--- config.mk ---
export PLATFORM = asap7
export DESIGN_NAME = vga_sync_monitor
export DESIGN_NICKNAME = d
export VERILOG_FILES = /design/src/rtl/vga_sync_monitor.sv
export SDC_FILE = /design/constraint.sdc
export NUM_CORES = 1
export LEC_CHECK = 0
export BUFFER_PORTS_ARGS = -buffer_cell BUFx3_ASAP7_75t_R
export CAP_MARGIN = 20
export CORE_ASPECT_RATIO = 0.6
export CORE_MARGIN = 1
export CORE_UTILIZATION = 38
export CORNER = WC
export CTS_BUF_LIST = BUFx16f_ASAP7_75t_R
export DETAILED_ROUTE_END_ITERATION = 8
export SYNTH_ARGS = -nofsm -noshare
export SYNTH_HDL_FRONTEND = slang
export SYNTH_SLANG_ARGS = --single-unit
--- constraint.sdc ---
# times in ps, capacitances in fF
create_clock -name clk -period 850 [get_ports clk]
set_input_delay 127.5 -clock clk [delete_from_list [all_inputs] [get_ports clk]]
set_output_delay 127.5 -clock clk [all_outputs]
set_load 2 [all_outputs]
--- src/rtl/vga_sync_monitor.sv ---
// Purpose: measures h/v sync timing from an upstream VGA generator, tracks lock, flags timing/blanking errors.
// Latency: every measurement and flag is visible one clk after the sync edge/sample that produced it.
// Backpressure: none; observes a free-running sync stream every cycle and cannot stall the source.
//
// Ports:
//   clk, rst                  pixel clock, asynchronous active-high reset
//   h_sync_pulse/v_sync_pulse generator sync outputs (polarity set by SYNC_ACTIVE_LOW)
//   R, G, B                   generator colour, must be 0 while either sync is active
//   err_clr                   one-cycle pulse clearing the sticky error flags
//   h_period/h_width          clocks between h leading edges / clocks of h active
//   v_lines/v_width           lines between v leading edges / lines with v active
//   locked                    timing matched the nominal raster for a full frame
//   err_h/err_v/blank_err     sticky error flags
//   frame_count               v leading edges seen while locked (wraps)
module vga_sync_monitor #(
    parameter int H_TOTAL         = 800,
    parameter int H_PULSE         = 96,
    parameter int V_TOTAL         = 525,
    parameter int V_PULSE         = 2,
    parameter int SYNC_ACTIVE_LOW = 1
) (
    input  logic        clk,
    input  logic        rst,
    input  logic        h_sync_pulse,
    input  logic        v_sync_pulse,
    input  logic [1:0]  R,
    input  logic [1:0]  G,
    input  logic [1:0]  B,
    input  logic        err_clr,
    output logic [11:0] h_period,
    output logic [11:0] h_width,
    output logic [10:0] v_lines,
    output logic [10:0] v_width,
    output logic        locked,
    output logic        err_h,
    output logic        err_v,
    output logic        blank_err,
    output logic [15:0] frame_count
);

    localparam logic        POL       = (SYNC_ACTIVE_LOW != 0);
    localparam logic [11:0] H_TOTAL_W = 12'(H_TOTAL);
    localparam logic [11:0] H_PULSE_W = 12'(H_PULSE);
    localparam logic [10:0] V_TOTAL_W = 11'(V_TOTAL);
    localparam logic [10:0] V_PULSE_W = 11'(V_PULSE);

    typedef enum logic [1:0] {
        ST_SEARCH  = 2'd0,
        ST_MEASURE = 2'd1,
        ST_LOCKED  = 2'd2
    } state_t;

    state_t      state_q;
    logic        locked_q;
    logic        err_h_q, err_v_q, blank_err_q;
    logic [15:0] frame_count_q;

    // Previous samples hold "active" rather than the raw pin, so a reset value of 0 is the inactive level.
    logic        h_prev_q, v_prev_q;
    logic [11:0] h_cnt_q, h_cnt_d;
    logic [11:0] hw_cnt_q, hw_cnt_d;
    logic [10:0] line_cnt_q, line_cnt_d;
    logic [10:0] vw_cnt_q, vw_cnt_d;
    logic [11:0] h_period_q, h_period_d;
    logic [11:0] h_width_q, h_width_d;
    logic [10:0] v_lines_q, v_lines_d;
    logic [10:0] v_width_q, v_width_d;
    // Set once an h_period has been latched since reset / since entering MEASURE; that first one is unchecked.
    logic        h_seen_q, h_seen_d;
    logic        frame_bad_q, frame_bad_d;

    logic h_act, v_act;
    logic h_lead, h_trail, v_lead, v_trail;
    logic h_bad, v_ok, frame_bad_now;
    logic go_measure, go_locked;
    logic in_locked;
    logic set_err_h, set_err_v, set_blank;

    assign h_act   = h_sync_pulse ^ POL;
    assign v_act   = v_sync_pulse ^ POL;
    assign h_lead  = h_act & ~h_prev_q;
    assign h_trail = ~h_act & h_prev_q;
    assign v_lead  = v_act & ~v_prev_q;
    assign v_trail = ~v_act & v_prev_q;

    // A measurement is judged in the cycle it latches, using the count about to be captured.
    assign h_bad = (h_lead & h_seen_q & (h_cnt_q != H_TOTAL_W))
                 | (h_trail & (hw_cnt_q != H_PULSE_W));
    // line_cnt_q still holds the closing frame's count at the v leading edge.
    assign v_ok  = (line_cnt_q == V_TOTAL_W) && (v_width_q == V_PULSE_W);
    // An h measurement latching on the v edge itself describes the frame that is closing.
    assign frame_bad_now = frame_bad_q | h_bad;

    assign in_locked = (state_q == ST_LOCKED);
    assign set_err_h = in_locked & h_bad;
    assign set_err_v = in_locked & v_lead & ~v_ok;
    assign set_blank = (|{R, G, B}) & (h_act | v_act);

    always_comb begin
        go_measure = 1'b0;
        go_locked  = 1'b0;
        case (state_q)
            ST_SEARCH:  go_measure = v_lead;
            ST_MEASURE: go_locked  = v_lead & ~frame_bad_now & v_ok;
            ST_LOCKED:  go_measure = h_bad | (v_lead & (frame_bad_now | ~v_ok));
            default:    go_measure = 1'b1;
        endcase
    end

    always_comb begin
        h_cnt_d    = (h_cnt_q == 12'hFFF) ? h_cnt_q : h_cnt_q + 12'd1;
        h_period_d = h_period_q;
        if (h_lead) begin
            h_period_d = h_cnt_q;
            h_cnt_d    = 12'd1;
        end

        hw_cnt_d  = hw_cnt_q;
        h_width_d = h_width_q;
        if (h_trail) begin
            h_width_d = hw_cnt_q;
            hw_cnt_d  = 12'd0;
        end else if (h_act && hw_cnt_q != 12'hFFF) begin
            hw_cnt_d = hw_cnt_q + 12'd1;
        end

        // The h edge coincident with a v leading edge starts the new frame's line count.
        line_cnt_d = line_cnt_q;
        v_lines_d  = v_lines_q;
        if (v_lead) begin
            v_lines_d  = line_cnt_q;
            line_cnt_d = {10'd0, h_lead};
        end else if (h_lead && line_cnt_q != 11'h7FF) begin
            line_cnt_d = line_cnt_q + 11'd1;
        end

        vw_cnt_d  = vw_cnt_q;
        v_width_d = v_width_q;
        if (v_lead) begin
            vw_cnt_d = {10'd0, h_lead};
        end else if (v_trail) begin
            v_width_d = vw_cnt_q;
            vw_cnt_d  = 11'd0;
        end else if (v_act && h_lead && vw_cnt_q != 11'h7FF) begin
            vw_cnt_d = vw_cnt_q + 11'd1;
        end

        h_seen_d = h_seen_q | h_lead;
        if (go_measure) begin
            h_seen_d = 1'b0;
        end

        frame_bad_d = v_lead ? 1'b0 : frame_bad_now;
    end

    always_ff @(posedge clk or posedge rst) begin
        if (rst) begin
            h_prev_q    <= 1'b0;
            v_prev_q    <= 1'b0;
            h_cnt_q     <= '0;
            hw_cnt_q    <= '0;
            line_cnt_q  <= '0;
            vw_cnt_q    <= '0;
            h_period_q  <= '0;
            h_width_q   <= '0;
            v_lines_q   <= '0;
            v_width_q   <= '0;
            h_seen_q    <= 1'b0;
            frame_bad_q <= 1'b0;
        end else begin
            h_prev_q    <= h_act;
            v_prev_q    <= v_act;
            h_cnt_q     <= h_cnt_d;
            hw_cnt_q    <= hw_cnt_d;
            line_cnt_q  <= line_cnt_d;
            vw_cnt_q    <= vw_cnt_d;
            h_period_q  <= h_period_d;
            h_width_q   <= h_width_d;
            v_lines_q   <= v_lines_d;
            v_width_q   <= v_width_d;
            h_seen_q    <= h_seen_d;
            frame_bad_q <= frame_bad_d;
        end
    end

    // Lock FSM with registered status outputs; a same-cycle set beats err_clr.
    always_ff @(posedge clk or posedge rst) begin
        if (rst) begin
            state_q       <= ST_SEARCH;
            locked_q      <= 1'b0;
            err_h_q       <= 1'b0;
            err_v_q       <= 1'b0;
            blank_err_q   <= 1'b0;
            frame_count_q <= '0;
        end else begin
            if (go_measure) begin
                state_q  <= ST_MEASURE;
                locked_q <= 1'b0;
            end else if (go_locked) begin
                state_q  <= ST_LOCKED;
                locked_q <= 1'b1;
            end
            err_h_q     <= set_err_h | (err_h_q & ~err_clr);
            err_v_q     <= set_err_v | (err_v_q & ~err_clr);
            blank_err_q <= set_blank | (blank_err_q & ~err_clr);
            // Counts the edge that leaves LOCKED too, since the frame just ended was a locked one.
            if (in_locked && v_lead) begin
                frame_count_q <= frame_count_q + 16'd1;
            end
        end
    end

    assign h_period    = h_period_q;
    assign h_width     = h_width_q;
    assign v_lines     = v_lines_q;
    assign v_width     = v_width_q;
    assign locked      = locked_q;
    assign err_h       = err_h_q;
    assign err_v       = err_v_q;
    assign blank_err   = blank_err_q;
    assign frame_count = frame_count_q;

endmodule

==> metrics.yaml, run 1 <==
run_status: "completed"
place_hpwl_um: 1200
drive_gt1_share_pct: 29.4
comb_power_share_pct: 17.3
critical-path-max-stage-delay_ps: 124
totalNegativeSetupSlack_ps: 0
total_leakage_power_nw: 1020
pre_cts_ws_ps: 241
yosys_warnings: 1
timing.max_cap.violations: 0
timing.hold.worst.start: "err_clr"
fin_nets: 766
grt_first_pass_wirelength_um: 2660
utilization_pct: 47.4
firstDrtPassIters: 4
reg2reg_slack_ps: 302
track_usage_pct: 7.14
initial_core_util_pct: 39.0
num_rows: 42
floorplan.die.width_um: 21.4
crit_required_ps: 896
powerDensity_nw_per_um2: 3360
timing.critical_path.slowest_stage_cell: "OR5x1"
timing.critical_path.mode_cell: "OR5x1"
dieHeight_um: 13.6
slew_headroom_pct: 31.3
drc: 0
core_area_um2: 219
global_route_m2_utilization_pct: 18.3
grt_max_degree: 87
critPathCaptureType: "flip-flop"
clock_power_share_pct: 48.8
power_switching_mw: 0.0992
critical_path.cell_chain: "INVx2 -> OR5x1 -> OR5x1 -> OR3x1 -> XNOR2x2"
htree_num_levels: 4
synth.distinct_cells: 34
detail_route.vias_per_cell: 6.90
cts_made_buffers: 17
starting_drt_drc_count: 182
hold_viol_final: 0
irDropWorstVdd_mv: 1.76
cts_tree: "built"
drv_slew: 0
finalWorstPathRequiredPeriod_ps: 548
route.detailed.wl_per_inst_um: 1.93
max-clock-path-buffers: 2
netSwitchingFraction_pct: 28.4
sequentialPowerShare_pct: 33.9
vias_in_the_first_global_route: 5288
yosysTopAreaCell: "DFFASRHQNx1"
layout_setup_ws_ps: 302
reg2reg_depth: 5
yosys.area.top_type_share_pct: 51.8
insertedDiodeCount: 0
gr-total-overflow: 0
crit-reg2reg-launch: "v_prev_q"
worstHoldEndpoint: "err_h"
cts.sink_count: 117
num_io_pins: 77
final-setup-viol-count: 0
clock_skew_ps: 6.51
yosys-top-cells-area: "DFFASRHQNx1, OA21x2, INVx1"
rr_endpoint: "frame_count[13]"
startpoint_type: "flip-flop"
worstHoldPathCells: 2
syn_area_um2: 85.6
max_freq_mhz: 1830
design_area_um2: 104
cts_resized: 0
postRouteWirelength_um: 1650
postRouteAntennaNets: 0
clk_latency_ps: 81
cts-hold-fix-buffers: 0
syn-instance-count: 573
synth-seq-cells: 117
top_usage_layer: "M2"
hold_path.class: "input port to flip-flop"
clock_transition_at_the_register_clock_pins_on_the_worst_setup_and_hold_paths_after_cts_ps: 15
path_max_fanout: 10
groute.layer.m3.usage_pct: 12.2
post_cts.repair.setup_buffers: 0
root_buffer_selected_by_cts: "BUFx16f"
timing_worst_slew_pin_value_ps: 220
m4_usage_pct: 2.93
fp.dieArea_um2: 291
intPower_mw: 0.249
timing.critical_path.arrival_ps: 594
post-route-period-util_pct: 64.4
finalWeightedCongestion: 0.578
buffer_ports.inserted: 76
synth.yosys.seq_area_share_pct: 51.8
detailed_place.area_um2: 97.5
grt_setup_unrepaired: "false"
syn_to_final_growth_pct: 21.4
criticalPathCategory: "flip-flop to flip-flop"
vias: 5881
overall_power_consumption_mw: 0.349
post_synth.cell_area_avg_um2: 0.149
## layout by cell type (no fill, tap or decap), drive strengths merged, types with 17 or more instances in the layout
master / instances
TIEHI: 117
BUF: 94
DFFASRHQN: 117
OAI21: 18
INV: 108
XNOR2: 18
AND2: 20
OA21: 52
OR4: 17
NOR2: 18
OR3: 44
AND3: 17
NAND2: 42
## synthesized netlist by cell type, drive strengths merged
cell type / count
OA211: 7
NOR2: 18
XNOR2: 18
OR4: 17
OA31: 1
OA21: 52
INV: 93
OAI22: 3
XOR2: 9
OR2: 9
DFFASRHQN: 117
AO22: 2
BUF: 30
AND3: 17
AO32: 2
AND5: 6
AOI21: 6
OAI21: 18
AND2: 20
NAND2: 42
AOI22: 3
NOR3: 2
TIEHI: 1
AND4: 7
AOI211: 1
AO221: 2
OR3: 44
OA22: 1
OR5: 9
AO21: 15
NAND3: 1
## worst max-delay path, delay by kind of cell, from the launching register on
family / cells / cell delay (ps)
buffers and inverters: 1 / 53
flip-flops: 1 / 123
XOR/XNOR: 1 / 46
AND/OR/NAND/NOR: 3 / 288
## kinds of logic after synthesis
kind of cell	synth area share, %
buffers and inverters	7.58
and+or+nand+nor	21.0
other	0.0511
xor gates and xnor gates	5.06
DFF	51.8
AOI/OAI and AO/OA	14.5
## routing by layer
metal	vias up	wire (µm)
M1	2148	-
M2	3347	725
M3	328	722
M4	58	158
M5	0	41
M6	0	0
M7	-	0
## worst max-delay path by stage
stage	start	end
final	v_prev_q	frame_count[13]
after detailed placement	h_sync_pulse	line_cnt_q[4]
after global placement	h_sync_pulse	line_cnt_q[4]
after global routing	v_prev_q	frame_count[13]
after CTS	v_prev_q	frame_count[13]
after floorplan	rst	blank_err
## state kept, by name (all words and copies together), names as in the netlist
signal / count
frame_count: 16
h_cnt_q: 12
h_period: 12
h_width: 12
hw_cnt_q: 12
line_cnt_q: 11
v_lines: 11
v_width: 11
vw_cnt_q: 11
state_q: 2
blank_err: 1
err_h: 1
err_v: 1
frame_bad_q: 1
h_prev_q: 1
h_seen_q: 1
v_prev_q: 1
## power groups by stage
stage | clock network (mW) | registers (mW) | logic [mW]
6_report | 0.170 | 0.118 | 0.0604
5_1_grt | 0.178 | 0.119 | 0.0642
4_1_cts | 0.172 | 0.118 | 0.0610
3_5_place_dp | 0 | 0.120 | 0.0608
3_3_place_gp | 0 | 0.120 | 0.0604
2_1_floorplan | 0 | 0.118 | 0.0451
## area by class of cell
class / instances / area [µm²]
tie cells: 117 / 5.12
well taps: 84 / 2.45
inverters: 93 / 4.13
fillers: 1105 / 115
repair buffers: 77 / 6.79
multi-input cells: 332 / 34.7
flip-flops and latches: 117 / 44.4
clock inverters: 15 / 0.919
clock buffers: 17 / 5.45
## per-stage QoR
step                instances  hold slack [ps]
finish                    852             65.1
global route              852             61.2
detailed placement        820             83.5
floorplan                 689             78.8
CTS                       852             62.2
global placement          820             82.2
Note: power is estimated with default switching activity, not from simulation.
==> run 2: changes to the inputs <==
==> constraint.sdc (replaced) <==
# times in ps, capacitances in fF
create_clock -name clk -period 561 [get_ports clk]
set_input_delay 84.15 -clock clk [delete_from_list [all_inputs] [get_ports clk]]
set_output_delay 84.15 -clock clk [all_outputs]
set_load 2 [all_outputs]
==> run 2 against run 1 <==
Clock-buffer cell count did not move; via count is 0.29% lower; non-clock buffer count up 11; combinational power up 59%; largest power group unchanged; design area up 0.56%; worst hold slack got worse by 43 ps; wire length up 3.8%; maximum frequency up 9.7%; cell count increased by 0.94%; highest routed layer unchanged; largest cell class unchanged; critical path type unchanged; die area unchanged.
==> metrics.yaml, run 2 (synthesis gave the netlist of run 1 again) <==
insertedDiodeCount: 0  # unchanged
postRouteWirelength_um: 1710  # +3.8%
reg2reg_slack_ps: 62  # -241 ps
timing.hold.worst.start: "err_clr"
clock_skew_ps: 10.3  # +3.76 ps
fin_nets: 777  # +1.4%
timing.critical_path.slowest_stage_cell: "OR5x1"
irDropWorstVdd_mv: 3.11  # +76%
dieHeight_um: 13.6  # unchanged
run_status: "completed"
endpoint: "frame_count[13]"
finalWorstPathRequiredPeriod_ps: 499  # -48.4 ps
drive_gt1_share_pct: 30.2  # +0.73 points
hold_viol_final: 0  # unchanged
critPathCaptureType: "flip-flop"
criticalPathCategory: "flip-flop to flip-flop"
detail_route.vias_per_cell: 6.82  # -1.2%
timing.critical_path.arrival_ps: 545  # -49 ps
timing.max_cap.violations: 0  # unchanged
grt_max_degree: 74  # -15%
post_cts.repair.setup_buffers: 0  # unchanged
max_freq_mhz: 2000  # +9.7%
drc: 0  # unchanged
final-setup-viol-count: 0  # unchanged
postRouteAntennaNets: 0  # unchanged
buffer_ports.inserted: 76  # unchanged
total_leakage_power_nw: 1020  # +0.89%
clock_transition_at_the_register_clock_pins_on_the_worst_setup_and_hold_paths_after_cts_ps: 15  # about the same
fp.dieArea_um2: 291  # unchanged
route.detailed.wl_per_inst_um: 1.99  # +2.9%
cts.sink_count: 117  # unchanged
timing.critical_path.mode_cell: "OR5x1"
rr_endpoint: "frame_count[13]"
floorplan.die.width_um: 21.4  # unchanged
grt_setup_unrepaired: "false"
reg2reg_depth: 5  # unchanged
gr-total-overflow: 0  # unchanged
root_buffer_selected_by_cts: "BUFx16f"
totalNegativeSetupSlack_ps: 0  # unchanged
startpoint_type: "flip-flop"
mostFrequentLayoutCells: "DFFASRHQNx1, TIEHIx1, INVx1"
initial_core_util_pct: 39.0  # unchanged
starting_drt_drc_count: 165  # -9.3%
powerDensity_nw_per_um2: 5030  # +50%
critical_path.cell_chain: "INVx1 -> OR5x1 -> OR5x1 -> OR3x1 -> XNOR2x2"
hold_path.class: "input port to flip-flop"
cts_tree: "built"
place_hpwl_um: 1250  # +4.7%
vias_in_the_first_global_route: 5322  # +0.64%
clk_latency_ps: 84  # +3 ps
track_usage_pct: 7.45  # +0.31 points
grt_first_pass_wirelength_um: 2740  # +3.0%
syn_to_final_growth_pct: 22.1
timing_worst_slew_pin_value_ps: 246  # +26.3 ps
cts_made_buffers: 17  # unchanged
critPathLaunch: "state_q[0]"
max-clock-path-buffers: 2  # unchanged
vias: 5864  # -0.29%
crit_required_ps: 607  # -289 ps
num_rows: 42  # unchanged
drv_slew: 0  # unchanged
critical-path-max-stage-delay_ps: 123  # about the same
hold_slack_ps: 22.4  # -42.7 ps
cts-hold-fix-buffers: 0  # unchanged
path_max_fanout: 9  # -1
finalWeightedCongestion: 0.555  # -3.8%
fillerInstances: 1120  # +1.4%
htree_num_levels: 4  # unchanged
slew_headroom_pct: 23.1  # -8.2 points
largest_register_ffs: 16  # unchanged
design_area_um2: 104  # +0.56%
core_area_um2: 219  # unchanged
post-route-period-util_pct: 89.0  # +25 points
firstDrtPassIters: 4  # unchanged
detailed_place.area_um2: 98.4  # +0.85%
cts_resized: 0  # unchanged
crit-reg2reg-launch: "state_q[0]"
num_io_pins: 77  # unchanged
[run 2: changes by cell type in the layout (fill, tap and decap cells not counted), sizes merged]
cell,previous run,this run
INV,108,105
BUF,94,105
[run 2: per-layer routing]
layer | routed length, µm | GRT usage (%) | part of all wire, % | vias to the layer above
M4 | 148 | 2.77 | 8.6 | 53
M5 | 52 | 2.45 | 3.0 | 0
M2 | 768 | 19.4 | 45 | 3326
M7 | 0 | 0 | 0 | -
M1 | - | - | - | 2167
M3 | 740 | 12.3 | 43 | 318
M6 | 0 | 0 | 0 | 0
[run 2: layout make-up]
type | instances | area (µm²) | area share [%]
sequential | 117 | 44.4 | 42.4
inverter | 93 | 4.14 | 3.96
tap | 84 | 2.45 | 2.34
clock inverter | 12 | 0.671 | 0.642
multi-input combinational | 332 | 34.7 | 33.2
clock buffer | 17 | 5.45 | 5.22
tie | 117 | 5.12 | 4.90
timing repair buffer | 88 | 7.61 | 7.28
[run 2: critical path: cells and delay by family, from the launching register on]
family | cells | cell delay [ps]
and+or+nand+nor | 3 | 284
xor gates and xnor gates | 1 | 47
DFF | 1 | 100
buffers and inverters | 1 | 33
[run 2: per-stage QoR]
stage / util, % / power [mW] / std cells / setup WS (ps)
2_1_floorplan: - / 0.246 / 689 / 78.9
4_1_cts: 47.7 / 0.529 / 860 / 59.6
5_1_grt: 47.7 / 0.544 / 860 / 49.7
3_5_place_dp: 44.9 / 0.275 / 831 / 65.6
6_report: 47.7 / 0.525 / 860 / 61.6
3_3_place_gp: 44.9 / 0.274 / 831 / 70.9
[run 2: how the worst min path moves through the flow]
stage	to	slack [ps]	cells past startpoint
2_1_floorplan	err_h	74	1
3_3_place_gp	blank_err	81	1
6_report	err_h	22	2
5_1_grt	blank_err	22	2
4_1_cts	err_h	18	2
3_5_place_dp	blank_err	83	1
[run 2: power by group]
part	switching, mW	total, mW	internal (mW)
registers	0.0116	0.176	0.165
clock network	0.0873	0.253	0.165
logic	0.0487	0.0962	0.0468
total	0.148	0.525	0.377
==> run 3: changes to the inputs <==
--- a/config.mk
+++ b/config.mk
@@ -13,6 +13,7 @@
 export CORNER = WC
 export CTS_BUF_LIST = BUFx16f_ASAP7_75t_R
 export DETAILED_ROUTE_END_ITERATION = 8
+export PLACE_DENSITY = 0.54
 export SYNTH_ARGS = -nofsm -noshare
 export SYNTH_HDL_FRONTEND = slang
 export SYNTH_SLANG_ARGS = --single-unit
==> run 3 against run 2 <==
Power is 1.3% higher; non-clock buffer count rose by 4; die area unchanged; design area increased by 0.52%; setup slack got worse by 9.0 ps; wire length grew 1.6%; clock skew fell by 3.4 ps; maximum frequency decreased by 1.8%; critical path depth unchanged; worst hold slack got worse by 3.3 ps; via count is 0.65% higher; largest power group unchanged.
==> metrics.yaml, run 3 (synthesis gave the netlist of run 1 again) <==
startpoint_type: "flip-flop"
fin_nets: 781  # +0.51%
cts_made_buffers: 17  # unchanged
max_freq_mhz: 1970  # -1.8%
crit_required_ps: 608  # about the same
drc: 0  # unchanged
final-setup-viol-count: 0  # unchanged
insertedDiodeCount: 0  # unchanged
num_rows: 42  # unchanged
grt_setup_unrepaired: "false"
postRouteWirelength_um: 1740  # +1.6%
grt_first_pass_wirelength_um: 2810  # +2.6%
gr-total-overflow: 0  # unchanged
critPathCaptureType: "flip-flop"
power_switching_mw: 0.153  # +3.4%
route.detailed.wl_per_inst_um: 2.01  # +0.82%
starting_drt_drc_count: 198  # +20%
finalWorstPathRequiredPeriod_ps: 508  # +9.00 ps
clock_skew_ps: 6.84  # -3.43 ps
route.m3.wl_um: 715  # -3.4%
design_area_um2: 105  # +0.52%
m4RoutedLength_um: 166  # +12%
cts_resized: 0  # unchanged
max-clock-path-buffers: 2  # unchanged
syn_to_final_growth_pct: 22.7
post-route-period-util_pct: 90.6  # +1.6 points
drive_gt1_share_pct: 30.8  # +0.62 points
detail_route.vias_per_cell: 6.81  # -0.16%
core_area_um2: 219  # unchanged
cts-hold-fix-buffers: 0  # unchanged
floorplan.die.width_um: 21.4  # unchanged
dieHeight_um: 13.6  # unchanged
detail_route.wirelength.m2_um: 808  # +5.2%
intPower_mw: 0.379  # +0.55%
vias_in_the_first_global_route: 5438  # +2.2%
post_cts.repair.setup_buffers: 0  # unchanged
mostFrequentLayoutCells: "DFFASRHQNx1, TIEHIx1, INVx1"
drv_slew: 0  # unchanged
netSwitchingFraction_pct: 28.7  # +0.56 points
powerDensity_nw_per_um2: 5070  # +0.83%
cts.sink_count: 117  # unchanged
postRouteAntennaNets: 0  # unchanged
slew_headroom_pct: 17.2  # -5.9 points
hold_path.class: "input port to flip-flop"
comb_power_share_pct: 18.0  # -0.3 points
path_max_fanout: 9  # unchanged
fillerInstances: 1136  # +1.4%
clock_power_share_pct: 48.8  # +0.7 points
root_buffer_selected_by_cts: "BUFx16f"
irDropWorstVdd_mv: 2.46  # -21%
timing_worst_slew_pin_value_ps: 265  # +19.0 ps
total_leakage_power_nw: 1030  # +0.93%
track_usage_pct: 7.65  # +0.20 points
finalWeightedCongestion: 0.583  # +5.1%
totalNegativeSetupSlack_ps: 0  # unchanged
cts_tree: "built"
clk_latency_ps: 82  # -2 ps
vias: 5902  # +0.65%
num_io_pins: 77  # unchanged
grt_max_degree: 79  # +6.8%
hold_viol_final: 0  # unchanged
criticalPathCategory: "flip-flop to flip-flop"
largest_register_ffs: 16  # unchanged
fp.dieArea_um2: 291  # unchanged
sequentialPowerShare_pct: 33.2  # -0.4 points
buffer_ports.inserted: 76  # unchanged
run_status: "completed"
place_hpwl_um: 1270  # +1.6%
clock_transition_at_the_register_clock_pins_on_the_worst_setup_and_hold_paths_after_cts_ps: 15  # about the same
initial_core_util_pct: 39.0  # unchanged
htree_num_levels: 4  # unchanged
timing.max_cap.violations: 0  # unchanged
firstDrtPassIters: 4  # unchanged
timing.critical_path.arrival_ps: 555  # +10 ps
utilization_pct: 47.9  # +0.25 points
detailed_place.area_um2: 98.7  # +0.30%
[run 3: cell count changes in the layout (fill, tap and decap cells not counted), sizes merged]
cell / delta
INV: +3
BUF: +4
[run 3: metrics by stage]
| step | setup slack, ps | hold slack [ps] | total power, mW | cells |
|---|---|---|---|---|
| final | 52.6 | 19.1 | 0.532 | 867 |
| after global routing | 40.2 | 16.6 | 0.551 | 867 |
| after CTS | 52.0 | 15.2 | 0.537 | 867 |
| after detailed placement | 57.8 | 82.8 | 0.275 | 835 |
| after global placement | 66.4 | 82.3 | 0.275 | 835 |
| after floorplan | 78.9 | 73.8 | 0.246 | 689 |
[run 3: routing by layer]
metal  vias to the layer above  share of wire [%]  GRT usage, %
M7                           -                  0             0
M6                           0                  0             0
M5                           0                2.8          2.19
M4                          58                9.5          3.52
M3                         301                 41          12.4
M2                        3365                 46          19.9
M1                        2178                  -             -
[run 3: worst paths after layout]
| kind | from | endpoint | slack [ps] | cells after the start |
|---|---|---|---|---|
| setup / recovery | state_q[0] | frame_count[13] | 53 | 5 |
| hold / removal | err_clr | blank_err | 19 | 2 |
| setup reg to reg | state_q[0] | frame_count[13] | 53 | 5 |
| hold reg to reg | blank_err | blank_err | 83 | 1 |
| max in group asynchronous | rst | vw_cnt_q[2] | 329 | 3 |
| min in group asynchronous | rst | vw_cnt_q[8] | 41 | 2 |
[run 3: worst max-delay path: stages, from the launching register on]
cell         delay [ps]
DFFASRHQNx1         102
INVx1                34
OR5x1                98
OR5x1               125
OR3x1                67
XNOR2x2              46
[run 3: cell type report]
type	count	area, µm²	share of cell area, %
flip-flops and latches	117	44.4	42.2
multi-input cells	332	34.7	33.0
repair buffers	92	7.90	7.52
clock buffers	17	5.45	5.19
tie cells	117	5.12	4.87
inverters	93	4.14	3.94
well taps	84	2.45	2.33
clock inverters	15	0.919	0.875
[run 3: power groups by stage]
stage	clock network, mW	registers [mW]	logic (mW)
finish	0.260	0.177	0.0961
global route	0.271	0.178	0.102
CTS	0.263	0.177	0.0970
detailed placement	0	0.179	0.0966
global placement	0	0.179	0.0959
floorplan	0	0.178	0.0681
